The PDK used here is IHP SG13G2 with a modified .lib file: the timing, capacitance and power values were changed, while the .lef, .gds and wire RC files are unchanged. All results below are for the modified .lib, and differ from what the original PDK gives.

<file path="src/rtl/ball_motion_ctrl.sv">
// Ball position/velocity engine: one bounce-checked step per frame edge, with a
// configuration port that may reload velocity and position between updates.
module ball_motion_ctrl #(
    parameter int H_LIMIT   = 320,
    parameter int V_LIMIT   = 240,
    parameter int BALL_SIZE = 4,
    parameter int INIT_H    = 128,
    parameter int INIT_V    = 128,
    parameter int INIT_HVEL = -2,
    parameter int INIT_VVEL = 2
) (
    input  logic        clk_i,
    input  logic        rst_ni,
    input  logic        vsync_i,
    input  logic        run_i,
    input  logic        cfg_valid_i,
    output logic        cfg_ready_o,
    input  logic [8:0]  cfg_hvel_i,
    input  logic [8:0]  cfg_vvel_i,
    input  logic        cfg_load_pos_i,
    input  logic [8:0]  cfg_hpos_i,
    input  logic [8:0]  cfg_vpos_i,
    output logic [8:0]  ball_hpos_o,
    output logic [8:0]  ball_vpos_o,
    output logic        hit_h_o,
    output logic        hit_v_o,
    output logic        done_o,
    output logic [15:0] frame_cnt_o
);

    localparam logic [8:0] HMax = 9'(H_LIMIT - BALL_SIZE);
    localparam logic [8:0] VMax = 9'(V_LIMIT - BALL_SIZE);

    typedef enum logic [0:0] {StIdle, StUpdate} state_e;

    typedef struct packed {
        logic [8:0] pos;
        logic [8:0] vel;
        logic       hit;
    } axis_t;

    // One axis step in 11-bit signed arithmetic; landing exactly on a wall is not a bounce.
    function automatic axis_t axis_step(input logic [8:0] pos, input logic [8:0] vel,
                                        input logic [8:0] max);
        logic signed [10:0] nxt;
        logic signed [10:0] lim;
        axis_t r;
        nxt = $signed({2'b00, pos}) + $signed({{2{vel[8]}}, vel});
        lim = $signed({2'b00, max});
        if (nxt < 11'sd0) begin
            r.pos = 9'd0;
            r.vel = ~vel + 9'd1;
            r.hit = 1'b1;
        end else if (nxt > lim) begin
            r.pos = max;
            r.vel = ~vel + 9'd1;
            r.hit = 1'b1;
        end else begin
            r.pos = nxt[8:0];
            r.vel = vel;
            r.hit = 1'b0;
        end
        return r;
    endfunction

    function automatic logic [8:0] clamp(input logic [8:0] p, input logic [8:0] max);
        return (p > max) ? max : p;
    endfunction

    state_e      state_q, state_d;
    logic        vs_q;
    logic        pend_q, pend_d;
    logic [8:0]  hpos_q, hpos_d, vpos_q, vpos_d;
    logic [8:0]  hvel_q, hvel_d, vvel_q, vvel_d;
    logic        hit_h_q, hit_h_d, hit_v_q, hit_v_d;
    logic        done_q, done_d;
    logic [15:0] cnt_q, cnt_d;

    logic  frame_edge;
    logic  xfer;
    axis_t h_step, v_step;

    assign frame_edge = vsync_i & ~vs_q;
    assign xfer       = cfg_valid_i & (state_q == StIdle);
    assign h_step     = axis_step(hpos_q, hvel_q, HMax);
    assign v_step     = axis_step(vpos_q, vvel_q, VMax);

    always_comb begin
        state_d = state_q;
        pend_d  = pend_q;
        hpos_d  = hpos_q;
        vpos_d  = vpos_q;
        hvel_d  = hvel_q;
        vvel_d  = vvel_q;
        hit_h_d = 1'b0;
        hit_v_d = 1'b0;
        done_d  = 1'b0;
        cnt_d   = cnt_q;

        unique case (state_q)
            StIdle: begin
                if (xfer) begin
                    hvel_d = cfg_hvel_i;
                    vvel_d = cfg_vvel_i;
                    if (cfg_load_pos_i) begin
                        hpos_d = clamp(cfg_hpos_i, HMax);
                        vpos_d = clamp(cfg_vpos_i, VMax);
                    end
                    // Config wins the cycle; a coincident frame edge is deferred.
                    if (frame_edge && run_i) pend_d = 1'b1;
                end else if ((frame_edge || pend_q) && run_i) begin
                    state_d = StUpdate;
                    pend_d  = 1'b0;
                end
            end
            StUpdate: begin
                state_d = StIdle;
                if (frame_edge && run_i) pend_d = 1'b1;
                hpos_d  = h_step.pos;
                hvel_d  = h_step.vel;
                hit_h_d = h_step.hit;
                vpos_d  = v_step.pos;
                vvel_d  = v_step.vel;
                hit_v_d = v_step.hit;
                done_d  = 1'b1;
                cnt_d   = cnt_q + 16'd1;
            end
            default: state_d = StIdle;
        endcase
    end

    always_ff @(posedge clk_i or negedge rst_ni) begin
        if (!rst_ni) begin
            state_q <= StIdle;
            vs_q    <= 1'b0;
            pend_q  <= 1'b0;
            hpos_q  <= 9'(INIT_H);
            vpos_q  <= 9'(INIT_V);
            hvel_q  <= 9'(INIT_HVEL);
            vvel_q  <= 9'(INIT_VVEL);
            hit_h_q <= 1'b0;
            hit_v_q <= 1'b0;
            done_q  <= 1'b0;
            cnt_q   <= 16'd0;
        end else begin
            state_q <= state_d;
            vs_q    <= vsync_i;
            pend_q  <= pend_d;
            hpos_q  <= hpos_d;
            vpos_q  <= vpos_d;
            hvel_q  <= hvel_d;
            vvel_q  <= vvel_d;
            hit_h_q <= hit_h_d;
            hit_v_q <= hit_v_d;
            done_q  <= done_d;
            cnt_q   <= cnt_d;
        end
    end

    assign cfg_ready_o = (state_q == StIdle);
    assign ball_hpos_o = hpos_q;
    assign ball_vpos_o = vpos_q;
    assign hit_h_o     = hit_h_q;
    assign hit_v_o     = hit_v_q;
    assign done_o      = done_q;
    assign frame_cnt_o = cnt_q;

endmodule

</file>
<file path="config.mk">
export PLATFORM = ihp-sg13g2
export DESIGN_NAME = ball_motion_ctrl
export DESIGN_NICKNAME = d
export VERILOG_FILES = /design/src/rtl/ball_motion_ctrl.sv
export SDC_FILE = /design/constraint.sdc
export NUM_CORES = 1
export LEC_CHECK = 0
export BUFFER_PORTS_ARGS = -buffer_cell sg13g2_buf_4
export CELL_PAD_IN_SITES_DETAIL_PLACEMENT = 1
export CELL_PAD_IN_SITES_GLOBAL_PLACEMENT = 1
export CORE_ASPECT_RATIO = 1.2
export CORE_MARGIN = 22
export CORE_UTILIZATION = 45
export CTS_CLUSTER_DIAMETER = 80
export DETAILED_ROUTE_END_ITERATION = 10
export LIB_FILES = /design/modified/sg13g2_stdcell_typ_1p20V_25C.lib
export PLACE_DENSITY_LB_ADDON = 0.1
export RECOVER_POWER = 100
export SKIP_CTS_REPAIR_TIMING = 1
export SYNTH_ARGS = -nofsm -noshare
export SYNTH_HDL_FRONTEND = slang
export SYNTH_SLANG_ARGS = --single-unit
</file>
<file path="constraint.sdc">
create_clock -name clk_i -period 3.1 [get_ports clk_i]
set_input_delay 0.62 -clock clk_i [delete_from_list [all_inputs] [get_ports clk_i]]
set_output_delay 0.62 -clock clk_i [all_outputs]
set_load 0.1 [all_outputs]
</file>
<file path="ihp-sg13g2_excerpts/config.mk">
# Excerpt of ihp-sg13g2/config.mk
# A value set with ?= is a default, which the design's own settings replace.
export DONT_USE_CELLS += \
sg13g2_lgcp_1 \
sg13g2_sighold \
sg13g2_slgcp_1 \
sg13g2_dfrbp_2
export CORE_MARGIN ?= 17.5
export PLACE_DENSITY ?= 0.65
export MIN_ROUTING_LAYER    ?= Metal2
export MAX_ROUTING_LAYER    ?= Metal5
</file>
<file path="ihp-sg13g2_excerpts/tech.lef">
# Excerpt of ihp-sg13g2/lef/sg13g2_tech.lef
LAYER Metal1
  TYPE ROUTING ;
  DIRECTION HORIZONTAL ;
  PITCH 0.42 ;
  WIDTH 0.16 ;
END Metal1
LAYER Metal2
  TYPE ROUTING ;
  DIRECTION VERTICAL ;
  PITCH 0.48 ;
  WIDTH 0.20 ;
END Metal2
LAYER Metal3
  TYPE ROUTING ;
  DIRECTION HORIZONTAL ;
  PITCH 0.42 ;
  WIDTH 0.20 ;
END Metal3
LAYER Metal4
  TYPE ROUTING ;
  DIRECTION VERTICAL ;
  PITCH 0.48 ;
  WIDTH 0.20 ;
END Metal4
LAYER Metal5
  TYPE ROUTING ;
  DIRECTION HORIZONTAL ;
  PITCH 0.42 ;
  WIDTH 0.20 ;
END Metal5
# Excerpt of ihp-sg13g2/lef/sg13g2_stdcell.lef
SITE CoreSite
  CLASS CORE ;
  SIZE 0.48 BY 3.78 ;
END CoreSite
</file>
<file path="ihp-sg13g2_excerpts/setRC.tcl">
# Excerpt of ihp-sg13g2/setRC.tcl
# kohm/um and pF/um, for estimates until the routed wires are extracted.
set_layer_rc -layer Metal2 -resistance 2.53519E-03 -capacitance 1.69121E-04
set_layer_rc -layer Metal3 -resistance 1.54329E-03 -capacitance 1.82832E-04
set_layer_rc -layer Metal4 -resistance 6.31424E-04 -capacitance 1.66454E-04
set_layer_rc -layer Metal5 -resistance 6.84051E-04 -capacitance 8.57431E-05
set_wire_rc -signal -resistance 2.07259E-03 -capacitance 1.73072E-04
set_wire_rc -clock -resistance 2.48603E-03 -capacitance 1.44812E-04
</file>
<file path="ihp-sg13g2_excerpts/modified/cells.lib">
/* modified .lib: these are not the original PDK's values */
/* An excerpt, not the whole library; the values are the modified ones that the flow read. Cells:
   for some kinds of gate, the type with the most total area after synthesis of the first run. Some
   cells of the worst setup path after layout of the first run are included. Delay tables are given
   for some arcs of that path, cut to the rows and columns near its slews and loads. Where several
   tables fit an arc's edges, the slowest sets its delay; tables that set no delay on this path are
   left out. Further tables are examples, with their first few index points only. Everything else is
   left out. */
/* /design/modified/sg13g2_stdcell_typ_1p20V_25C.lib (modified) */
library (sg13g2_stdcell_typ_1p20V_25C) {
  delay_model : table_lookup;
  capacitive_load_unit (1,pf);
  leakage_power_unit : "1pW";
  time_unit : "1ns";
  voltage_unit : "1V";
  input_threshold_pct_fall : 50;
  input_threshold_pct_rise : 50;
  nom_voltage : 1.2;
  output_threshold_pct_fall : 50;
  output_threshold_pct_rise : 50;
  slew_lower_threshold_pct_fall : 20;
  slew_lower_threshold_pct_rise : 20;
  slew_upper_threshold_pct_fall : 80;
  slew_upper_threshold_pct_rise : 80;
  power_lut_template (POWER_7x7ds1) {
    variable_1 : input_transition_time;
    variable_2 : total_output_net_capacitance;
  }
  lu_table_template (TIMING_DELAY_7x7ds1) {
    variable_1 : input_net_transition;
    variable_2 : total_output_net_capacitance;
  }
  power_lut_template (passive_POWER_7x1ds1) {
    variable_1 : input_transition_time;
  }
  cell (sg13g2_a21oi_1) {
    area : 9.072;
    cell_leakage_power : 65.2519;
    pin (Y) {
      direction : "output";
      function : "!((A1*A2)+B1)";
      max_capacitance : 0.3;
    }
    pin (A1) {
      direction : "input";
      capacitance : 0.00277281;
      rise_capacitance : 0.00274705;
      fall_capacitance : 0.00279857;
    }
    pin (A2) {
      direction : "input";
      capacitance : 0.00280553;
      rise_capacitance : 0.00284815;
      fall_capacitance : 0.00276291;
    }
    pin (B1) {
      direction : "input";
      capacitance : 0.00264803;
      rise_capacitance : 0.0027129;
      fall_capacitance : 0.00258317;
    }
  }
  cell (sg13g2_a22oi_1) {
    area : 10.8486;
    pin (Y) {
      direction : "output";
      function : "!((A1*A2)+(B1*B2))";
      max_capacitance : 0.3;
      timing () {
        related_pin : "B2";
        timing_sense : negative_unate;
        timing_type : combinational;
        when : "(A1 * !A2)";
        cell_fall (TIMING_DELAY_7x7ds1) {
          index_1 ("0.0966, 0.174, 0.3294, 0.6408");
          index_2 ("0.001, 0.0234");
          values ( \
            "0.0807979, 0.230066", \
            "0.100141, 0.278811", \
            "0.126335, 0.355122", \
            "0.162945, 0.468341" \
          );
        }
      }
    }
    pin (A1) {
      direction : "input";
      capacitance : 0.00285532;
      rise_capacitance : 0.00283412;
      fall_capacitance : 0.00287652;
    }
    pin (A2) {
      direction : "input";
      capacitance : 0.00284803;
      rise_capacitance : 0.0028953;
      fall_capacitance : 0.00280078;
    }
    pin (B1) {
      direction : "input";
      capacitance : 0.00279484;
      rise_capacitance : 0.00292105;
      fall_capacitance : 0.00266864;
    }
    pin (B2) {
      direction : "input";
      capacitance : 0.00277416;
      rise_capacitance : 0.00283249;
      fall_capacitance : 0.00271584;
    }
  }
  cell (sg13g2_and2_1) {
    area : 9.072;
    cell_leakage_power : 78.4377;
    pin (X) {
      direction : "output";
      function : "(A*B)";
      max_capacitance : 0.3;
      timing () {
        related_pin : "A";
        timing_sense : positive_unate;
        timing_type : combinational;
        cell_rise (TIMING_DELAY_7x7ds1) {
          index_1 ("0.0186, 0.0966");
          index_2 ("0.001, 0.0234");
          values ( \
            "0.0948054, 0.193167", \
            "0.140837, 0.24059" \
          );
        }
      }
    }
    pin (A) {
      direction : "input";
      capacitance : 0.00305107;
      rise_capacitance : 0.00305324;
      fall_capacitance : 0.00304889;
    }
    pin (B) {
      direction : "input";
      capacitance : 0.00304334;
      rise_capacitance : 0.0031074;
      fall_capacitance : 0.00297929;
    }
  }
  cell (sg13g2_buf_1) {
    area : 7.2576;
    cell_leakage_power : 62.8807;
    pin (X) {
      direction : "output";
      function : "A";
      max_capacitance : 0.3;
    }
    pin (A) {
      direction : "input";
      capacitance : 0.0024671;
      rise_capacitance : 0.00249908;
      fall_capacitance : 0.00243511;
    }
  }
  cell (sg13g2_buf_2) {
    area : 9.072;
    pin (X) {
      direction : "output";
      function : "A";
      max_capacitance : 0.6;
      timing () {
        related_pin : "A";
        timing_sense : positive_unate;
        timing_type : combinational;
        cell_fall (TIMING_DELAY_7x7ds1) {
          index_1 ("0.0186, 0.0966, 0.174, 0.3294");
          index_2 ("0.001, 0.0468, 0.078");
          values ( \
            "0.0647106, 0.129922, 0.167168", \
            "0.103168, 0.169758, 0.207094", \
            "0.128453, 0.197061, 0.23456", \
            "0.164124, 0.237776, 0.275213" \
          );
        }
      }
    }
    pin (A) {
      direction : "input";
      capacitance : 0.00285499;
      rise_capacitance : 0.00290267;
      fall_capacitance : 0.00280732;
    }
  }
  cell (sg13g2_dfrbpq_1) {
    area : 48.9888;
    cell_leakage_power : 265.468;
    pin (Q) {
      direction : "output";
      function : "IQ";
      max_capacitance : 0.3;
    }
    pin (CLK) {
      direction : "input";
      capacitance : 0.00368367;
      rise_capacitance : 0.00394924;
      fall_capacitance : 0.00337385;
      internal_power () {
        rise_power (passive_POWER_7x1ds1) {
          index_1 ("0.0186, 0.0966");
          values ( \
            "0.0108259, 0.0104473" \
          );
        }
      }
    }
    pin (D) {
      direction : "input";
      capacitance : 0.00188809;
      rise_capacitance : 0.00187467;
      fall_capacitance : 0.00190153;
    }
    pin (RESET_B) {
      direction : "input";
      capacitance : 0.00676526;
      rise_capacitance : 0.00677846;
      fall_capacitance : 0.00675425;
    }
    ff (IQ,IQN) {
      clear : "RESET_B'";
      clocked_on : "CLK";
      next_state : "D";
    }
  }
  cell (sg13g2_dfrbpq_2) {
    area : 50.8032;
    pin (Q) {
      direction : "output";
      function : "IQ";
      max_capacitance : 0.6;
      timing () {
        related_pin : "CLK";
        timing_sense : non_unate;
        timing_type : rising_edge;
        cell_fall (TIMING_DELAY_7x7ds1) {
          index_1 ("0.0186, 0.0966, 0.174");
          index_2 ("0.001, 0.0468");
          values ( \
            "0.201823, 0.277294", \
            "0.247291, 0.322676", \
            "0.277922, 0.353301" \
          );
        }
      }
    }
    pin (CLK) {
      direction : "input";
      capacitance : 0.00369615;
      rise_capacitance : 0.00396216;
      fall_capacitance : 0.00338579;
    }
    pin (D) {
      direction : "input";
      capacitance : 0.00189296;
      rise_capacitance : 0.00187973;
      fall_capacitance : 0.00190621;
    }
    pin (RESET_B) {
      direction : "input";
      capacitance : 0.00682386;
      rise_capacitance : 0.00683764;
      fall_capacitance : 0.00681238;
    }
    ff (IQ,IQN) {
      clear : "RESET_B'";
      clocked_on : "CLK";
      next_state : "D";
    }
  }
  cell (sg13g2_inv_1) {
    area : 5.4432;
    cell_leakage_power : 47.2524;
    pin (Y) {
      direction : "output";
      function : "!(A)";
      max_capacitance : 0.3;
      timing () {
        related_pin : "A";
        timing_sense : negative_unate;
        timing_type : combinational;
        cell_rise (TIMING_DELAY_7x7ds1) {
          index_1 ("0.0186, 0.0966, 0.174");
          index_2 ("0.001, 0.0234");
          values ( \
            "0.0277623, 0.114611", \
            "0.0537751, 0.171962", \
            "0.0667701, 0.217391" \
          );
        }
      }
    }
    pin (A) {
      direction : "input";
      capacitance : 0.00309685;
      rise_capacitance : 0.00315274;
      fall_capacitance : 0.00304097;
    }
  }
  cell (sg13g2_mux2_1) {
    area : 18.144;
    cell_leakage_power : 135.486;
    pin (X) {
      direction : "output";
      function : "(!S*A0)+(S*A1)";
      max_capacitance : 0.3;
      timing () {
        related_pin : "S";
        timing_sense : negative_unate;
        timing_type : combinational;
        when : "(A0 * !A1)";
        cell_rise (TIMING_DELAY_7x7ds1) {
          index_1 ("0.0186, 0.0966");
          index_2 ("0.001, 0.0234");
          values ( \
            "0.162942, 0.260574", \
            "0.209897, 0.307675" \
          );
        }
      }
    }
    pin (A0) {
      direction : "input";
      capacitance : 0.00278055;
      rise_capacitance : 0.00282301;
      fall_capacitance : 0.00273808;
    }
    pin (A1) {
      direction : "input";
      capacitance : 0.00288461;
      rise_capacitance : 0.0029269;
      fall_capacitance : 0.00284232;
    }
    pin (S) {
      direction : "input";
      capacitance : 0.00505031;
      rise_capacitance : 0.00509659;
      fall_capacitance : 0.00500403;
    }
  }
  cell (sg13g2_nand2_1) {
    area : 7.2576;
    cell_leakage_power : 34.9356;
    pin (Y) {
      direction : "output";
      function : "!(A*B)";
      max_capacitance : 0.3;
      internal_power () {
        related_pin : "B";
        rise_power (POWER_7x7ds1) {
          index_1 ("0.0186, 0.0966, 0.174");
          index_2 ("0.001, 0.0234, 0.039");
          values ( \
            "0.00234014, 0.00251714, 0.00248753", \
            "0.00215713, 0.00235383, 0.00236007", \
            "0.0022967, 0.00227985, 0.00232437" \
          );
        }
      }
    }
    pin (A) {
      direction : "input";
      capacitance : 0.00369399;
      rise_capacitance : 0.00374738;
      fall_capacitance : 0.0036406;
    }
    pin (B) {
      direction : "input";
      capacitance : 0.00381199;
      rise_capacitance : 0.00396292;
      fall_capacitance : 0.00366106;
    }
  }
  cell (sg13g2_nand4_1) {
    area : 10.8864;
    pin (Y) {
      direction : "output";
      function : "!(A*B*C*D)";
      max_capacitance : 0.3;
      timing () {
        related_pin : "B";
        timing_sense : negative_unate;
        timing_type : combinational;
        cell_fall (TIMING_DELAY_7x7ds1) {
          index_1 ("0.174, 0.3294");
          index_2 ("0.001, 0.0234");
          values ( \
            "0.125934, 0.339639", \
            "0.154963, 0.399843" \
          );
        }
      }
    }
    pin (A) {
      direction : "input";
      capacitance : 0.00367492;
      rise_capacitance : 0.00371516;
      fall_capacitance : 0.00363466;
    }
    pin (B) {
      direction : "input";
      capacitance : 0.00385324;
      rise_capacitance : 0.00397693;
      fall_capacitance : 0.00372952;
    }
    pin (C) {
      direction : "input";
      capacitance : 0.00387721;
      rise_capacitance : 0.00401718;
      fall_capacitance : 0.00373724;
    }
    pin (D) {
      direction : "input";
      capacitance : 0.00383916;
      rise_capacitance : 0.00399523;
      fall_capacitance : 0.0036831;
    }
  }
  cell (sg13g2_nor2_1) {
    area : 7.2576;
    cell_leakage_power : 38.1448;
    pin (Y) {
      direction : "output";
      function : "!(A+B)";
      max_capacitance : 0.3;
      timing () {
        related_pin : "A";
        timing_sense : negative_unate;
        timing_type : combinational;
        cell_rise (TIMING_DELAY_7x7ds1) {
          index_1 ("0.0186, 0.0966");
          index_2 ("0.001, 0.0234, 0.039");
          values ( \
            "0.0528544, 0.217875, 0.330997", \
            "0.0826694, 0.25709, 0.370592" \
          );
        }
      }
    }
    pin (A) {
      direction : "input";
      capacitance : 0.00416573;
      rise_capacitance : 0.00412669;
      fall_capacitance : 0.00420478;
    }
    pin (B) {
      direction : "input";
      capacitance : 0.00399911;
      rise_capacitance : 0.00410009;
      fall_capacitance : 0.00389812;
    }
  }
  cell (sg13g2_o21ai_1) {
    area : 9.072;
    cell_leakage_power : 74.7176;
    pin (Y) {
      direction : "output";
      function : "!((A1+A2)*B1)";
      max_capacitance : 0.3;
      timing () {
        related_pin : "A1";
        timing_sense : negative_unate;
        timing_type : combinational;
        cell_rise (TIMING_DELAY_7x7ds1) {
          index_1 ("0.0966, 0.174, 0.3294");
          index_2 ("0.001, 0.0234");
          values ( \
            "0.151604, 0.407091", \
            "0.181076, 0.451186", \
            "0.222886, 0.531888" \
          );
        }
      }
      internal_power () {
        related_pin : "B1";
        rise_power (POWER_7x7ds1) {
          index_1 ("0.0186, 0.0966, 0.174");
          index_2 ("0.001, 0.0234, 0.039");
          values ( \
            "0.00258921, 0.00337439, 0.00336273", \
            "0.00235473, 0.00301353, 0.00307311", \
            "0.00258143, 0.00279237, 0.00300084" \
          );
        }
      }
    }
    pin (A1) {
      direction : "input";
      capacitance : 0.00414701;
      rise_capacitance : 0.00426094;
      fall_capacitance : 0.00403307;
    }
    pin (A2) {
      direction : "input";
      capacitance : 0.00410894;
      rise_capacitance : 0.00433887;
      fall_capacitance : 0.003879;
    }
    pin (B1) {
      direction : "input";
      capacitance : 0.00394784;
      rise_capacitance : 0.00405853;
      fall_capacitance : 0.00383716;
    }
  }
  cell (sg13g2_or2_1) {
    area : 9.072;
    cell_leakage_power : 93.0649;
    pin (X) {
      direction : "output";
      function : "(A+B)";
      max_capacitance : 0.3;
    }
    pin (A) {
      direction : "input";
      capacitance : 0.00283906;
      rise_capacitance : 0.00282819;
      fall_capacitance : 0.00284992;
    }
    pin (B) {
      direction : "input";
      capacitance : 0.00264169;
      rise_capacitance : 0.0027013;
      fall_capacitance : 0.00258206;
    }
  }
  cell (sg13g2_or4_1) {
    area : 14.5152;
    pin (X) {
      direction : "output";
      function : "(A+B+C+D)";
      max_capacitance : 0.3;
      timing () {
        related_pin : "C";
        timing_sense : positive_unate;
        timing_type : combinational;
        cell_fall (TIMING_DELAY_7x7ds1) {
          index_1 ("0.0966, 0.174, 0.3294, 0.6408");
          index_2 ("0.001, 0.0234");
          values ( \
            "0.280123, 0.407549", \
            "0.311317, 0.43999", \
            "0.360953, 0.493978", \
            "0.433937, 0.575198" \
          );
        }
      }
    }
    pin (A) {
      direction : "input";
      capacitance : 0.00297603;
      rise_capacitance : 0.00299117;
      fall_capacitance : 0.00296088;
    }
    pin (B) {
      direction : "input";
      capacitance : 0.00287172;
      rise_capacitance : 0.00291209;
      fall_capacitance : 0.00283137;
    }
    pin (C) {
      direction : "input";
      capacitance : 0.00283405;
      rise_capacitance : 0.00289268;
      fall_capacitance : 0.00277543;
    }
    pin (D) {
      direction : "input";
      capacitance : 0.00273963;
      rise_capacitance : 0.00285956;
      fall_capacitance : 0.00261971;
    }
  }
  cell (sg13g2_tielo) {
    area : 7.2576;
    cell_leakage_power : 37.6012;
    pin (L_LO) {
      direction : "output";
      function : "0";
    }
  }
  cell (sg13g2_xnor2_1) {
    area : 14.5152;
    cell_leakage_power : 89.5928;
    pin (Y) {
      direction : "output";
      function : "!(A^B)";
      max_capacitance : 0.3;
      timing () {
        related_pin : "A";
        timing_sense : positive_unate;
        timing_type : combinational;
        when : "B";
        cell_fall (TIMING_DELAY_7x7ds1) {
          index_1 ("0.0186, 0.0966");
          index_2 ("0.0234, 0.039, 0.0648");
          values ( \
            "0.196501, 0.271706, 0.395602", \
            "0.238322, 0.3137, 0.437683" \
          );
        }
      }
    }
    pin (A) {
      direction : "input";
      capacitance : 0.00522826;
      rise_capacitance : 0.00525913;
      fall_capacitance : 0.0051974;
    }
    pin (B) {
      direction : "input";
      capacitance : 0.00473213;
      rise_capacitance : 0.00475194;
      fall_capacitance : 0.00471232;
    }
  }
}
</file>
# results with the modified .lib
After elaboration in Yosys (flattened, before gate mapping)
Cells that the tools add are included.
{"block": "totals", "regBits": 58, "output_inout_bits": 38, "input_bits": 42}
{"block": "op_classes", "n_addsub": 5, "bitwise": 6, "eq_ne": 5, "n_reduce_logical": 6, "mux": 26, "magnitude_cmp": 6}
{"cell": "two-way mux 19 bit", "n": 4}
{"cell": "two-way mux 9 bit", "n": 8}
{"cell": "one-hot mux 9 bit (2 select lines)", "n": 4}
{"cell": "adder 10 x 9 -> 11 bit", "n": 2}
{"cell": "< comparator 11 x 1 -> 1 bit (second input constant)", "n": 2}
{"cell": "adder 9 x 1 -> 9 bit (second input constant)", "n": 2}
{"cell": "NOT 9 bit", "n": 2}
{"cell": "adder 16 x 1 -> 16 bit (second input constant)", "n": 1}
{"cell": "greater-than comparator 11 x 10 -> 1 bit (second input constant)", "n": 1}
{"cell": "greater-than comparator 11 x 9 -> 1 bit (second input constant)", "n": 1}
{"cell": "greater-than comparator 9 x 8 -> 1 bit (second input constant)", "n": 1}
{"cell": "greater-than comparator 9 bit (second input constant)", "n": 1}
{"cell": "inequality test 3 x 1 -> 1 bit (second input constant)", "n": 3}
{"cell": "two-way mux 1 bit", "n": 8}
{"cell": "AND reduction 2 bit", "n": 3}
{"cell": "inequality test 2 x 1 -> 1 bit (second input constant)", "n": 2}
{"cell": "one-hot mux 1 bit (2 select lines)", "n": 2}
{"cell": "bitwise AND 1 bit", "n": 2}
{"cell": "logical AND 1 bit", "n": 2}
{"cell": "NOT 1 bit", "n": 2}
{"cell": "logical OR 1 bit", "n": 1}

Depth between registers and ports, before layout
Gate-level depths: netlist of the first run.
{"block": "logic_depth", "ltp_word": 7, "mapped_depth": 15}

Worst setup path before layout of the first run
Ideal clock, no wire load.
{"block": "synth_timing", "kind": "register to register", "start": "reg vpos_q[2] (netlist: ball_vpos_o[2])", "end": "reg vvel_q[4]", "setup_ns": 0.154, "path_stages_with_launch": 13, "required_time_ns": 2.946, "path_slack_ns": -0.091, "path_buffers": 2, "arrival_ns": 3.037, "path_cell_list": "dfrbpq_1 > xnor2_1 > or3_1 > nand4_1 > or4_1 > a221oi_1 > a22oi_1 > o21ai_1 > a22oi_1 > buf_2 > buf_8 > nor3_2 > mux2_1"}
{"block": "synth_between", "elab_chain_cells": 4, "word_cells_on_any_way": 7}
{"element": "start: declaration", "line_no": "73", "source": "logic [8:0] hpos_q, hpos_d, vpos_q, vpos_d;"}
{"element": "start signal: assignment", "line_no": "138", "source": "vpos_q <= 9'(INIT_V);"}
{"element": "start signal: assignment", "line_no": "150", "source": "vpos_q <= vpos_d;"}
{"element": "adder 10 x 9 -> 11 bit *", "line_no": "48", "source": "nxt = $signed({2'b00, pos}) + $signed({{2{vel[8]}}, vel});"}
{"element": "< comparator 11 x 1 -> 1 bit / greater-than comparator 11 x 9 -> 1 bit (equally long branches)", "line_no": "50, 54"}
{"element": "two-way mux 19 bit / inequality test 3 x 1 -> 1 bit (equally long branches)"}
{"element": "one-hot mux 9 bit (2 select lines) / AND reduction 2 bit (equally long branches)"}
{"element": "end signal: assignment", "line_no": "140", "source": "vvel_q <= 9'(INIT_VVEL);"}
{"element": "end signal: assignment", "line_no": "152", "source": "vvel_q <= vvel_d;"}
{"element": "end: declaration", "line_no": "74", "source": "logic [8:0] hvel_q, hvel_d, vvel_q, vvel_d;"}
Every way passes the cells marked *; elsewhere a longest branch is shown, timed or not.
A chain may end at the register's enable or synchronous reset.

Worst setup path in the final report of the first run
{"block": "layout_timing", "start": "reg vpos_q[2] (netlist: ball_vpos_o[2])", "end": "reg vvel_q[2]"}
The elaborated chain is that of the path after synthesis.

Cells and area after synthesis of the first run, for the excerpt's cell types
{"cell": "dfrbpq_1", "n": 57, "total_area_um2": 2792.4}
{"cell": "o21ai_1", "n": 58, "total_area_um2": 526.2}
{"cell": "nand2_1", "n": 63, "total_area_um2": 457.2}
{"cell": "xnor2_1", "n": 30, "total_area_um2": 435.5}
{"cell": "nor2_1", "n": 56, "total_area_um2": 406.4}
{"cell": "a21oi_1", "n": 36, "total_area_um2": 326.6}
{"cell": "mux2_1", "n": 13, "total_area_um2": 235.9}
{"cell": "buf_1", "n": 30, "total_area_um2": 217.7}
{"cell": "a22oi_1", "n": 20, "total_area_um2": 217.0}
{"cell": "inv_1", "n": 34, "total_area_um2": 185.1}
{"cell": "and2_1", "n": 14, "total_area_um2": 127.0}
{"cell": "nand4_1", "n": 8, "total_area_um2": 87.1}
{"cell": "buf_2", "n": 7, "total_area_um2": 63.5}
{"cell": "or2_1", "n": 6, "total_area_um2": 54.4}
{"cell": "or4_1", "n": 3, "total_area_um2": 43.5}
{"cell": "tielo", "n": 1, "total_area_um2": 7.3}
{"cell": "other types (20)", "n": 144, "total_area_um2": 1705.5}
{"cell": "total", "n": 580, "total_area_um2": 7888.3}

Slew, load and delay along the final worst setup path of the first run
Loads are pin plus wire capacitance. Wire resistance can move a delay away from a plain table lookup.
{"block": "layout_launch", "kind": "register to register", "launch_clk_at_ns": 0.3248}
{"cell": "dfrbpq_2", "pins": "CLK->Q", "edge_in_out": "rise->fall", "input_wire_delay_ns": 0.0000, "input_transition_ns": 0.0318, "fanout": 7, "load_cap_pF": 0.0317, "cell_delay_ns": 0.2598}
{"cell": "xnor2_1", "pins": "A->Y", "edge_in_out": "fall->fall", "input_wire_delay_ns": 0.0005, "input_transition_ns": 0.0739, "fanout": 5, "load_cap_pF": 0.0291, "cell_delay_ns": 0.2531}
{"cell": "o21ai_1", "pins": "A1->Y", "edge_in_out": "fall->rise", "input_wire_delay_ns": 0.0006, "input_transition_ns": 0.2137, "fanout": 1, "load_cap_pF": 0.0082, "cell_delay_ns": 0.2821}
{"cell": "nand4_1", "pins": "B->Y", "edge_in_out": "rise->fall", "input_wire_delay_ns": 0.0001, "input_transition_ns": 0.2055, "fanout": 2, "load_cap_pF": 0.0109, "cell_delay_ns": 0.2292}
{"cell": "or4_1", "pins": "C->X", "edge_in_out": "fall->fall", "input_wire_delay_ns": 0.0002, "input_transition_ns": 0.1830, "fanout": 1, "load_cap_pF": 0.0036, "cell_delay_ns": 0.3291}
{"cell": "a221oi_1", "pins": "A2->Y", "edge_in_out": "fall->rise", "input_wire_delay_ns": 0.0000, "input_transition_ns": 0.0657, "fanout": 2, "load_cap_pF": 0.0123, "cell_delay_ns": 0.3210}
{"cell": "a22oi_1", "pins": "B2->Y", "edge_in_out": "rise->fall", "input_wire_delay_ns": 0.0002, "input_transition_ns": 0.2916, "fanout": 2, "load_cap_pF": 0.0105, "cell_delay_ns": 0.2115}
{"cell": "o21ai_1", "pins": "A1->Y", "edge_in_out": "fall->rise", "input_wire_delay_ns": 0.0001, "input_transition_ns": 0.1765, "fanout": 2, "load_cap_pF": 0.0098, "cell_delay_ns": 0.2885}
{"cell": "a22oi_1", "pins": "A2->Y", "edge_in_out": "rise->fall", "input_wire_delay_ns": 0.0001, "input_transition_ns": 0.2323, "fanout": 2, "load_cap_pF": 0.0113, "cell_delay_ns": 0.2255}
{"cell": "buf_2", "pins": "A->X", "edge_in_out": "fall->fall", "input_wire_delay_ns": 0.0002, "input_transition_ns": 0.1533, "fanout": 2, "load_cap_pF": 0.0155, "cell_delay_ns": 0.1431}
{"cell": "buf_2", "pins": "A->X", "edge_in_out": "fall->fall", "input_wire_delay_ns": 0.0002, "input_transition_ns": 0.0422, "fanout": 6, "load_cap_pF": 0.0303, "cell_delay_ns": 0.1179}
{"cell": "nand3b_1", "pins": "A_N->Y", "edge_in_out": "fall->fall", "input_wire_delay_ns": 0.0003, "input_transition_ns": 0.0620, "fanout": 1, "load_cap_pF": 0.0055, "cell_delay_ns": 0.1326}
{"cell": "mux2_1", "pins": "S->X", "edge_in_out": "fall->rise", "input_wire_delay_ns": 0.0000, "input_transition_ns": 0.0899, "fanout": 1, "load_cap_pF": 0.0031, "cell_delay_ns": 0.2151}
{"block": "layout_capture", "arrival_ns": 3.3360, "required_time_ns": 3.2779, "path_slack_ns": -0.0581}

# results with the modified .lib
==> flow_summary_export.csv, run 1 <==
group,metric,value,unit
status,status,"finished with violations",
status,violations,"max-fanout violations, negative setup slack",
grt,grt_usage,0.09414,
floorplan,core.rowCount,38,
drt,drt_iter0_markers,270,
worst_setup_path,cpMaxStageDelayCell,"or4_1",
drt,wl_per_cell,29.90,µm
placed_design,globalplace.congestion,0.4883,
timing,min_period,3.158,ns
final_layout,design_area,0.009967,mm²
synthesis,yosysMostFrequentCell,"nand2_1",
power,fin_total_pwr,0.004349,W
floorplan,coreArea,0.01731,mm²
cts,clock_sinks,57,
synthesis,ys_warn_count,1,
cts,cts-root-buf,"buf_8",
worst_setup_path,worstPathMaxFanout,7,
grt,grt_overflow,0,
hold_path,hold_class,"flip-flop to flip-flop",
worst_setup_path,critPathMaxStageDelay,0.33,ns
floorplan,dieArea,0.03117,mm²
worst_setup_path,reg2reg_from,"ball_vpos_o[2]",
floorplan,fp.dieH,189.0,µm
synthesis,synth_top_cell_by_area,"dfrbpq_1",
timing,drv_fanout,1,
drt,dr.pass1.iters,5,
worst_setup_path,reg2reg_depth,12,
grt,grt_max_degree,17,
final_layout,drive_gt1_frac,0.1669,
timing,hold_slack,0.3478,ns
drt,routed_wl,21.32,mm
cts,h-tree-depth,4,
timing,worst_slack,-0.05808,ns
floorplan,fp.dieW,164.9,µm
placed_design,io_buffers,78,
timing,finalCritPeriodShare,1.019,
floorplan,pin_count,80,
synthesis,yosys-top-cells-count,"63 x nand2_1, 58 x o21ai_1, 57 x dfrbpq_1, 56 x nor2_1, 36 x a21oi_1",
timing,hold_violations,0,
worst_setup_path,cp.arrival,3.34,ns
timing,setup_tns,-0.2277,ns
drt,routed_via_density,6.515,
run,maxCapViolations,0,
synthesis,synth_area_leaders,"dfrbpq_1 35%, o21ai_1 6.7%, nand2_1 5.8%, xnor2_1 5.5%, nor2_1 5.2%",
worst_setup_path,endpoint_kind,"flip-flop",
timing,slew_violations,0,
synthesis,netlist_area,0.007889,mm²
floorplan,taps,0,
power,ir_drop,0.007568,V
final_layout,final_nets,742,
timing,rsz0062_at_grt,"true",
final_layout,area_delta_synth_final,26.33,%
synthesis,synth.distinct_cells,36,
cts,clockBufferDepth,2,
cts,cts.clk_slew.worst_paths,0.03,ns
worst_setup_path,path_buf_inv,2,
synthesis,synthesis.instances,580,
worst_setup_path,start_kind,"flip-flop",
drt,vias,4645,
cts,cts_tree,"built",
synthesis,synthFlopType,"dfrbpq_1",
drt,drtAntennaViolNets,0,
grt,antenna_found_initial,0,
worst_setup_path,cpLargestDelayFamily,"compound AO/OA/AOI/OAI gates",
final_layout,n_antenna_cell,0,
worst_setup_path,r2r_end,"vvel_q[2]",
power,p_per_area,436.4,mW/mm²
worst_setup_path,critical_path_depth,12,
worst_setup_path,path_cells,"xnor2_1 -> o21ai_1 -> nand4_1 -> or4_1 -> a221oi_1 -> a22oi_1 -> o21ai_1 -> a22oi_1 -> buf_2 -> buf_2 -> nand3b_1 -> mux2_1",
timing,skew,0.007317,ns
timing,fmax,316.6,MHz
worst_setup_path,crit_end,"vvel_q[2]",
synthesis,yosysSeqAreaShare,0.3540,
cts,clk_latency,0.33,ns
worst_setup_path,r2r_slack,-0.06,ns
synthesis,ys_seq_elements,57,
timing,setup_viol,7,
placed_design,placed_cell_area,0.009007,mm²
worst_setup_path,crit_type,"flip-flop to flip-flop",
power,power.leakage,278.8,nW
worst_setup_path,cp-startpoint,"ball_vpos_o[2]",
timing,tightest_slew,0.5464,ns
synthesis,yosysTopAreaCellShare,0.3540,
synthesis,synth_area_per_cell,13.60,µm²
floorplan,initial_core_util,0.4559,
grt,grt_pass1_wl,33.26,mm
placed_design,dp_hpwl,16.27,mm
worst_setup_path,required,3.28,ns
cts,cts_buffers,17,
grt,grt_pass1_vias,4671,
timing,slew_headroom,0.7821,
synthesis,synth_fp_nets,622,
drt,route.detailed.drc,0,
[metrics by stage]
step,utilization,setup slack [ns],cells
finish,0.5759,-0.05808,713
global placement,0.5204,0.07582,667
detailed placement,0.5204,-0.1256,667
CTS,0.5730,-0.1642,699
global route,0.5759,-0.1673,713
floorplan,-,0.07089,580
[registers in the layout, summed over array words and instances, names as in the netlist]
register     cells
state_q          1
ball_hpos_o      9
pend_q           1
vvel_q           9
done_o           1
frame_cnt_o     16
ball_vpos_o      8
hvel_q           9
vs_q             1
hit_v_o          1
hit_h_o          1
[cell type report]
class	count	area, µm²
fill	1216	7339
clock buffer	32	909.0
inverter	35	192.3
timing repair buffer	145	1562
tie	1	7.258
sequential	57	2803
multi-input combinational	443	4492
[cells in the final DEF (no fill, tap or decap), types with 9 or more instances in the layout]
cell type and n:
dfrbpq_1 51, nand3_1 22, xnor2_1 30, mux2_1 12
inv_1 34, a21o_1 13, nand2b_1 21, buf_1 76
nor2_1 56, buf_4 74, a21oi_1 36, and2_1 14
a22oi_1 20, buf_2 9, o21ai_1 58, a221oi_1 19
buf_16 16, nand2_1 63, xor2_1 11, nor3_1 12
[cell families after synthesis]
logic type | synth area share
and+or+nand+nor | 0.2673
AOI/OAI and AO/OA | 0.1950
buffers and inverters | 0.07751
DFF | 0.3540
xor gates and xnor gates | 0.07544
muxes | 0.02990
other | 0.0009201
[per-layer routing]
| layer | part of all wire | vias to the layer above | global-route usage | wire (µm) |
|---|---|---|---|---|
| Metal2 | 0.59 | 2198 | 0.2672 | 12510 |
| Metal4 | 0.043 | 0 | 0.0008642 | 925 |
| Metal3 | 0.37 | 150 | 0.1237 | 7881 |
| Metal5 | 0 | - | 0 | 0 |
| Metal1 | - | 2297 | - | - |
[where the power goes]
| group | switching [W] | internal, W |
|---|---|---|
| clock | 0.000358 | 0.000761 |
| combinational | 0.00123 | 0.000673 |
| sequential | 0.000160 | 0.00117 |
[worst reg2reg max path: cells and delay by family, from the launching register on]
family | cells | stage delay (ns)
AND/OR/NAND/NOR | 3 | 0.69
AO/OA/AOI/OAI | 5 | 1.33
multiplexers | 1 | 0.22
flip-flops | 1 | 0.26
buffers and inverters | 2 | 0.26
XOR/XNOR | 1 | 0.25
[how the worst min path moves through the flow]
stage                          from         endpoint  slack (ns)  cells past startpoint
floorplan                   state_q           done_o        0.24                      0
global placement    frame_cnt_o[15]  frame_cnt_o[15]        0.34                      1
detailed placement  frame_cnt_o[15]  frame_cnt_o[15]        0.35                      1
CTS                 frame_cnt_o[15]  frame_cnt_o[15]        0.36                      1
global route        frame_cnt_o[15]  frame_cnt_o[15]        0.37                      1
finish              frame_cnt_o[15]  frame_cnt_o[15]        0.35                      1
No activity file was read; power rests on OpenSTA's default activity.
==> inputs of run 2 (changes only) <==
--- a/config.mk
+++ b/config.mk
@@ -6,15 +6,13 @@
 export NUM_CORES = 1
 export LEC_CHECK = 0
 export BUFFER_PORTS_ARGS = -buffer_cell sg13g2_buf_4
-export CELL_PAD_IN_SITES_DETAIL_PLACEMENT = 1
-export CELL_PAD_IN_SITES_GLOBAL_PLACEMENT = 1
 export CORE_ASPECT_RATIO = 1.2
 export CORE_MARGIN = 22
 export CORE_UTILIZATION = 45
 export CTS_CLUSTER_DIAMETER = 80
 export DETAILED_ROUTE_END_ITERATION = 10
 export LIB_FILES = /design/modified/sg13g2_stdcell_typ_1p20V_25C.lib
-export PLACE_DENSITY_LB_ADDON = 0.1
+export PLACE_DENSITY = 0.66
 export RECOVER_POWER = 100
 export SKIP_CTS_REPAIR_TIMING = 1
 export SYNTH_ARGS = -nofsm -noshare
# results with the modified .lib
==> run 2 against run 1 <==
The run ends with max-fanout violations unresolved. Core utilization shrank 1.3 points. Clock skew shrank 0.0027 ns. Flip-flop and latch count is the same. Hold slack lost 0.0081 ns. Combinational power shrank 5%. Fmax grew 4.3%. Total power shrank 2.4%.
==> flow_summary_export.csv, run 2 (synthesis gave the netlist of run 1 again) <==
group,metric,value,unit
status,status,"finished with violations",
status,violations,"max-fanout violations",
drt,vias,4604,
worst_setup_path,endpoint_kind,"flip-flop",
grt,grt_pass1_vias,4401,
floorplan,coreArea,0.01731,mm²
floorplan,pin_count,80,
final_layout,fin_util,0.5627,
floorplan,fp.dieH,189.0,µm
run,maxCapViolations,0,
timing,slew_headroom,0.7771,
placed_design,io_buffers,78,
floorplan,fp.dieW,164.9,µm
drt,drt_iter0_markers,359,
final_layout,design_area,0.009738,mm²
power,clockPowerShare,0.262,
final_layout,largest_register_ffs,16,
hold_path,hold_class,"flip-flop to flip-flop",
placed_design,placed_cell_area,0.008992,mm²
worst_setup_path,path_buf_inv,1,
grt,use_metal2,0.2181,
placed_design,dp_hpwl,14.71,mm
worst_setup_path,worstPathMaxFanout,7,
power,comb_power_share,0.427,
timing,skew,0.004615,ns
final_layout,final_nets,738,
floorplan,dieArea,0.03117,mm²
cts,clockBufferDepth,2,
timing,min_period,3.027,ns
final_layout,final_cell_mix,"101 x buf_1, 63 x nand2_1, 58 x o21ai_1",
power,power.leakage,332.8,nW
drt,routed_via_density,6.494,
cts,cts.clk_slew.worst_paths,0.03,ns
power,ir_drop,0.01275,V
timing,hold_violations,0,
grt,grt.busiest_layer,"Metal2",
power,intPower,0.002555,W
cts,clk_latency,0.32,ns
cts,cts_buffers,17,
timing,slew_violations,0,
worst_setup_path,cpMostUsedCell,"a22oi_1",
worst_setup_path,cpMaxStageDelayCell,"mux2_1",
drt,wl_per_cell,26.46,µm
worst_setup_path,cp.arrival,3.20,ns
grt,grt_util_metal4,0.002449,
final_layout,area_delta_synth_final,23.44,%
cts,cts_tree,"built",
worst_setup_path,cpLargestDelayFamily,"simple AND/OR/NAND/NOR gates",
worst_setup_path,path_cells,"xnor2_1 -> or3_1 -> nand4_1 -> or4_1 -> a221oi_1 -> buf_2 -> a22oi_1 -> o21ai_1 -> a22oi_1 -> nor3_1 -> mux2_1",
grt,grt_use_metal3,0.1145,
placed_design,globalplace.congestion,0.5077,
timing,hold_slack,0.3397,ns
power,fin_total_pwr,0.004246,W
floorplan,taps,0,
drt,route.detailed.drc,0,
drt,dr.pass1.iters,5,
floorplan,core.rowCount,38,
power,p_sw_frac,0.3982,
final_layout,drive_gt1_frac,0.1298,
worst_setup_path,start_kind,"flip-flop",
worst_setup_path,required,3.27,ns
timing,tightest_slew,0.5588,ns
worst_setup_path,crit_type,"flip-flop to flip-flop",
power,seqPwrFrac,0.312,
timing,finalCritPeriodShare,0.9765,
grt,grt_overflow,0,
power,p_per_area,436.1,mW/mm²
floorplan,initial_core_util,0.4559,
cts,clock_sinks,57,
power,p_switching,0.001691,W
final_layout,final_common_cell,"buf_1",
hold_path,whs_path_depth,1,
grt,grt_pass1_wl,28.69,mm
timing,drv_fanout,1,
timing,fmax,330.3,MHz
timing,setup_viol,0,
cts,cts-root-buf,"buf_8",
drt,routed_wl,18.76,mm
cts,h-tree-depth,4,
final_layout,n_antenna_cell,0,
worst_setup_path,reg2reg_depth,11,
grt,antenna_found_initial,0,
worst_setup_path,critical_path_depth,11,
worst_setup_path,critPathMaxStageDelay,0.31,ns
drt,drtAntennaViolNets,0,
grt,grt_usage,0.08102,
grt,grt_max_degree,17,
[run 2: cell types whose count changed in the layout (fill, tap and decap cells not counted), sizes merged]
cell | before | now
buf | 176 | 172
[run 2: worst paths after layout]
kind / endpoint / slack [ns] / from
min: frame_cnt_o[15] / 0.34 / frame_cnt_o[15]
min in group asynchronous: frame_cnt_o[0] / 0.73 / rst_ni
max reg2reg: vvel_q[3] / 0.07 / ball_vpos_o[2]
min reg2reg: frame_cnt_o[15] / 0.34 / frame_cnt_o[15]
max in group asynchronous: ball_vpos_o[0] / 1.67 / rst_ni
max: vvel_q[3] / 0.07 / ball_vpos_o[2]
[run 2: metrics by stage]
stage / worst slack (ns) / TNS (ns) / instances
6_report: 0.07290 / 0 / 709
5_1_grt: -0.06048 / -0.1708 / 709
4_1_cts: 0.02696 / 0 / 698
3_5_place_dp: 0.03394 / 0 / 666
3_3_place_gp: 0.07816 / 0 / 666
2_1_floorplan: 0.07089 / 0 / 580
[run 2: final cells by class]
type / instances / area (µm²)
flip-flops and latches: 57 / 2803
inverters: 35 / 192.3
clock buffers: 32 / 909.0
tie cells: 1 / 7.258
multi-input cells: 443 / 4503
fillers: 981 / 7568
repair buffers: 141 / 1323
[run 2: power groups by stage]
stage	Combinational (W)	Sequential, W	Clock [W]
3_5_place_dp	0.00178	0.00134	0
5_1_grt	0.00195	0.00135	0.00116
3_3_place_gp	0.00176	0.00133	0
6_report	0.00181	0.00132	0.00111
2_1_floorplan	0.00116	0.00156	0
4_1_cts	0.00179	0.00133	0.00112
[run 2: per-layer routing]
layer | wire [µm] | vias up
Metal5 | 8 | -
Metal4 | 1078 | 2
Metal3 | 7501 | 202
Metal2 | 10170 | 2117
Metal1 | - | 2283
==> inputs of run 3 (changes only) <==
--- a/config.mk
+++ b/config.mk
@@ -12,7 +12,7 @@
 export CTS_CLUSTER_DIAMETER = 80
 export DETAILED_ROUTE_END_ITERATION = 10
 export LIB_FILES = /design/modified/sg13g2_stdcell_typ_1p20V_25C.lib
-export PLACE_DENSITY = 0.66
+export PLACE_DENSITY = 0.69
 export RECOVER_POWER = 100
 export SKIP_CTS_REPAIR_TIMING = 1
 export SYNTH_ARGS = -nofsm -noshare
==> constraint.sdc (replaced) <==
create_clock -name clk_i -period 2.7 [get_ports clk_i]
set_input_delay 0.54 -clock clk_i [delete_from_list [all_inputs] [get_ports clk_i]]
set_output_delay 0.54 -clock clk_i [all_outputs]
set_load 0.1 [all_outputs]
# results with the modified .lib
==> run 3 against run 2 <==
The run ends with max-fanout violations, negative setup slack unresolved. Worst setup slack lost 0.18 ns. Largest cell class unchanged. Global-route usage rose by 0.22 points. Routed wire length grew 3.9%. Clock skew hardly changed. Die area unchanged. Hold slack better by 0.021 ns. Largest power group unchanged. Total power rose by 22%. Via count up 3.8%.
==> flow_summary_export.csv, run 3 (synthesis gave the netlist of run 1 again) <==
group,metric,value,unit
cts,clk_latency,0.32,ns
timing,fmax,356.7,MHz
floorplan,fp.dieH,189.0,µm
worst_setup_path,r2r_end,"vvel_q[4]",
cts,clockBufferDepth,2,
final_layout,area_delta_synth_final,30.27,%
worst_setup_path,reg2reg_from,"vvel_q[2]",
grt,grt_usage,0.08326,
cts,cts-root-buf,"buf_8",
worst_setup_path,reg2reg_depth,12,
hold_path,worstHoldStart,"frame_cnt_o[4]",
power,comb_power_share,0.465,
timing,tightest_slew,0.4657,ns
cts,cts_buffers,17,
hold_path,hold_class,"flip-flop to flip-flop",
drt,dr.pass1.iters,4,
power,intPower,0.003123,W
grt,grt_max_degree,17,
floorplan,pin_count,80,
grt,antenna_found_initial,0,
hold_path,worst_hold_path.endpoint,"frame_cnt_o[4]",
placed_design,globalplace.congestion,0.4994,
grt,grt_pass1_wl,29.53,mm
floorplan,dieArea,0.03117,mm²
drt,route.detailed.drc,0,
timing,setup_viol,25,
floorplan,initial_core_util,0.4559,
floorplan,coreArea,0.01731,mm²
worst_setup_path,path_cells,"xnor2_1 -> o21ai_1 -> nand4_1 -> or4_1 -> a221oi_1 -> buf_2 -> a22oi_1 -> o21ai_1 -> a22oi_1 -> buf_4 -> nor3_2 -> mux2_1",
worst_setup_path,start_kind,"flip-flop",
drt,routed_via_density,6.298,
floorplan,core.rowCount,38,
cts,cts_tree,"built",
floorplan,fp.dieW,164.9,µm
worst_setup_path,endpoint_kind,"flip-flop",
worst_setup_path,crit_type,"flip-flop to flip-flop",
power,clockPowerShare,0.244,
hold_path,whs_path_depth,1,
timing,slew_violations,0,
power,ir_drop,0.005803,V
timing,worst_slack,-0.1034,ns
final_layout,final_nets,790,
final_layout,fin_util,0.5938,
final_layout,n_antenna_cell,0,
drt,drtAntennaViolNets,0,
final_layout,final_common_cell,"buf_1",
final_layout,multi_input_area,0.004556,mm²
timing,skew,0.004119,ns
power,power.leakage,313.8,nW
power,p_per_area,504.0,mW/mm²
worst_setup_path,cp.arrival,2.98,ns
final_layout,design_area,0.01028,mm²
grt,grt_overflow,0,
timing,min_period,2.803,ns
grt,grt_pass1_vias,4563,
placed_design,placed_cell_area,0.009397,mm²
final_layout,drive_gt1_frac,0.1673,
drt,vias,4780,
worst_setup_path,r2r_slack,-0.10,ns
worst_setup_path,required,2.87,ns
final_layout,largest_register_ffs,16,
drt,drt_iter0_markers,356,
final_layout,seqCellArea,0.002814,mm²
placed_design,io_buffers,78,
power,seqPwrFrac,0.291,
timing,drv_fanout,1,
worst_setup_path,critPathMaxStageDelay,0.32,ns
timing,hold_violations,0,
drt,routed_wl,19.49,mm
cts,clock_sinks,57,
status,status,"finished with violations",
timing,rsz0062_at_grt,"true",
placed_design,dp_hpwl,15.20,mm
power,p_sw_frac,0.3969,
timing,slew_headroom,0.8143,
floorplan,taps,0,
drt,wl_per_cell,25.68,µm
status,violations,"max-fanout violations, negative setup slack",
final_layout,nFillCells,960,
worst_setup_path,cpMaxStageDelayCell,"or4_1",
timing,finalCritPeriodShare,1.038,
final_layout,final_cell_mix,"134 x buf_1, 63 x nand2_1, 58 x o21ai_1",
power,p_switching,0.002056,W
run,maxCapViolations,0,
cts,cts.clk_slew.worst_paths,0.03,ns
cts,h-tree-depth,4,
worst_setup_path,worstPathMaxFanout,8,
run 3: changes by cell type in the layout (fill, tap and decap cells not counted), moves of 2 or more:
cell	delta
a21oi_1	-5
a21oi_2	+5
and3_1	-2
and3_2	+2
buf_1	+33
buf_2	+9
buf_4	+4
buf_8	+4
dfrbpq_1	-6
dfrbpq_2	+6
nor2_1	-2
nor2_2	+2
run 3: worst max path at each step:
| stage | from | end | depth (start not counted) |
|---|---|---|---|
| floorplan | ball_hpos_o[0] | ball_hpos_o[6] | 14 |
| global placement | hvel_q[2] | hvel_q[4] | 10 |
| detailed placement | ball_hpos_o[0] | hvel_q[1] | 12 |
| CTS | vvel_q[0] | ball_vpos_o[1] | 15 |
| global route | vvel_q[2] | vvel_q[4] | 12 |
| finish | vvel_q[2] | vvel_q[4] | 12 |
run 3: layout make-up:
| type | count | area share |
|---|---|---|
| timing repair buffer | 193 | 0.1762 |
| inverter | 35 | 0.01889 |
| clock buffer | 30 | 0.08704 |
| multi-input combinational | 443 | 0.4433 |
| sequential | 57 | 0.2738 |
| tie | 1 | 0.0007062 |
run 3: routing by layer:
metal,track usage,wire length [µm],vias to the layer above
Metal1,-,-,2391
Metal2,0.2209,10600,2184
Metal3,0.1185,7660,202
Metal4,0.004609,1215,3
Metal5,0,20,-
run 3: through the flow:
| step | instances | power (W) | setup TNS [ns] | setup slack (ns) | hold WS [ns] |
|---|---|---|---|---|---|
| 2_1_floorplan | 580 | 0.003144 | -2.890 | -0.2354 | 0.2359 |
| 3_3_place_gp | 710 | 0.003705 | -0.03971 | -0.03971 | 0.3405 |
| 3_5_place_dp | 710 | 0.003759 | -0.7047 | -0.1050 | 0.3573 |
| 4_1_cts | 740 | 0.005049 | -1.561 | -0.1814 | 0.3012 |
| 5_1_grt | 759 | 0.005426 | -6.050 | -0.2811 | 0.3755 |
| 6_report | 759 | 0.005179 | -1.510 | -0.1034 | 0.3609 |
run 3: critical path: cells and delay by family (launching register included):
| kind | cells | cell delay (ns) |
|---|---|---|
| multiplexers | 1 | 0.26 |
| AO/OA/AOI/OAI | 5 | 1.02 |
| flip-flops | 1 | 0.23 |
| XOR/XNOR | 1 | 0.20 |
| AND/OR/NAND/NOR | 3 | 0.66 |
| buffers and inverters | 2 | 0.30 |
run 3: power groups by stage:
stage	Sequential, W	Combinational [W]	Clock, W
6_report	0.00151	0.00241	0.00127
5_1_grt	0.00153	0.00258	0.00132
4_1_cts	0.00151	0.00226	0.00128
3_5_place_dp	0.00152	0.00224	0
3_3_place_gp	0.00151	0.00219	0
2_1_floorplan	0.00179	0.00135	0
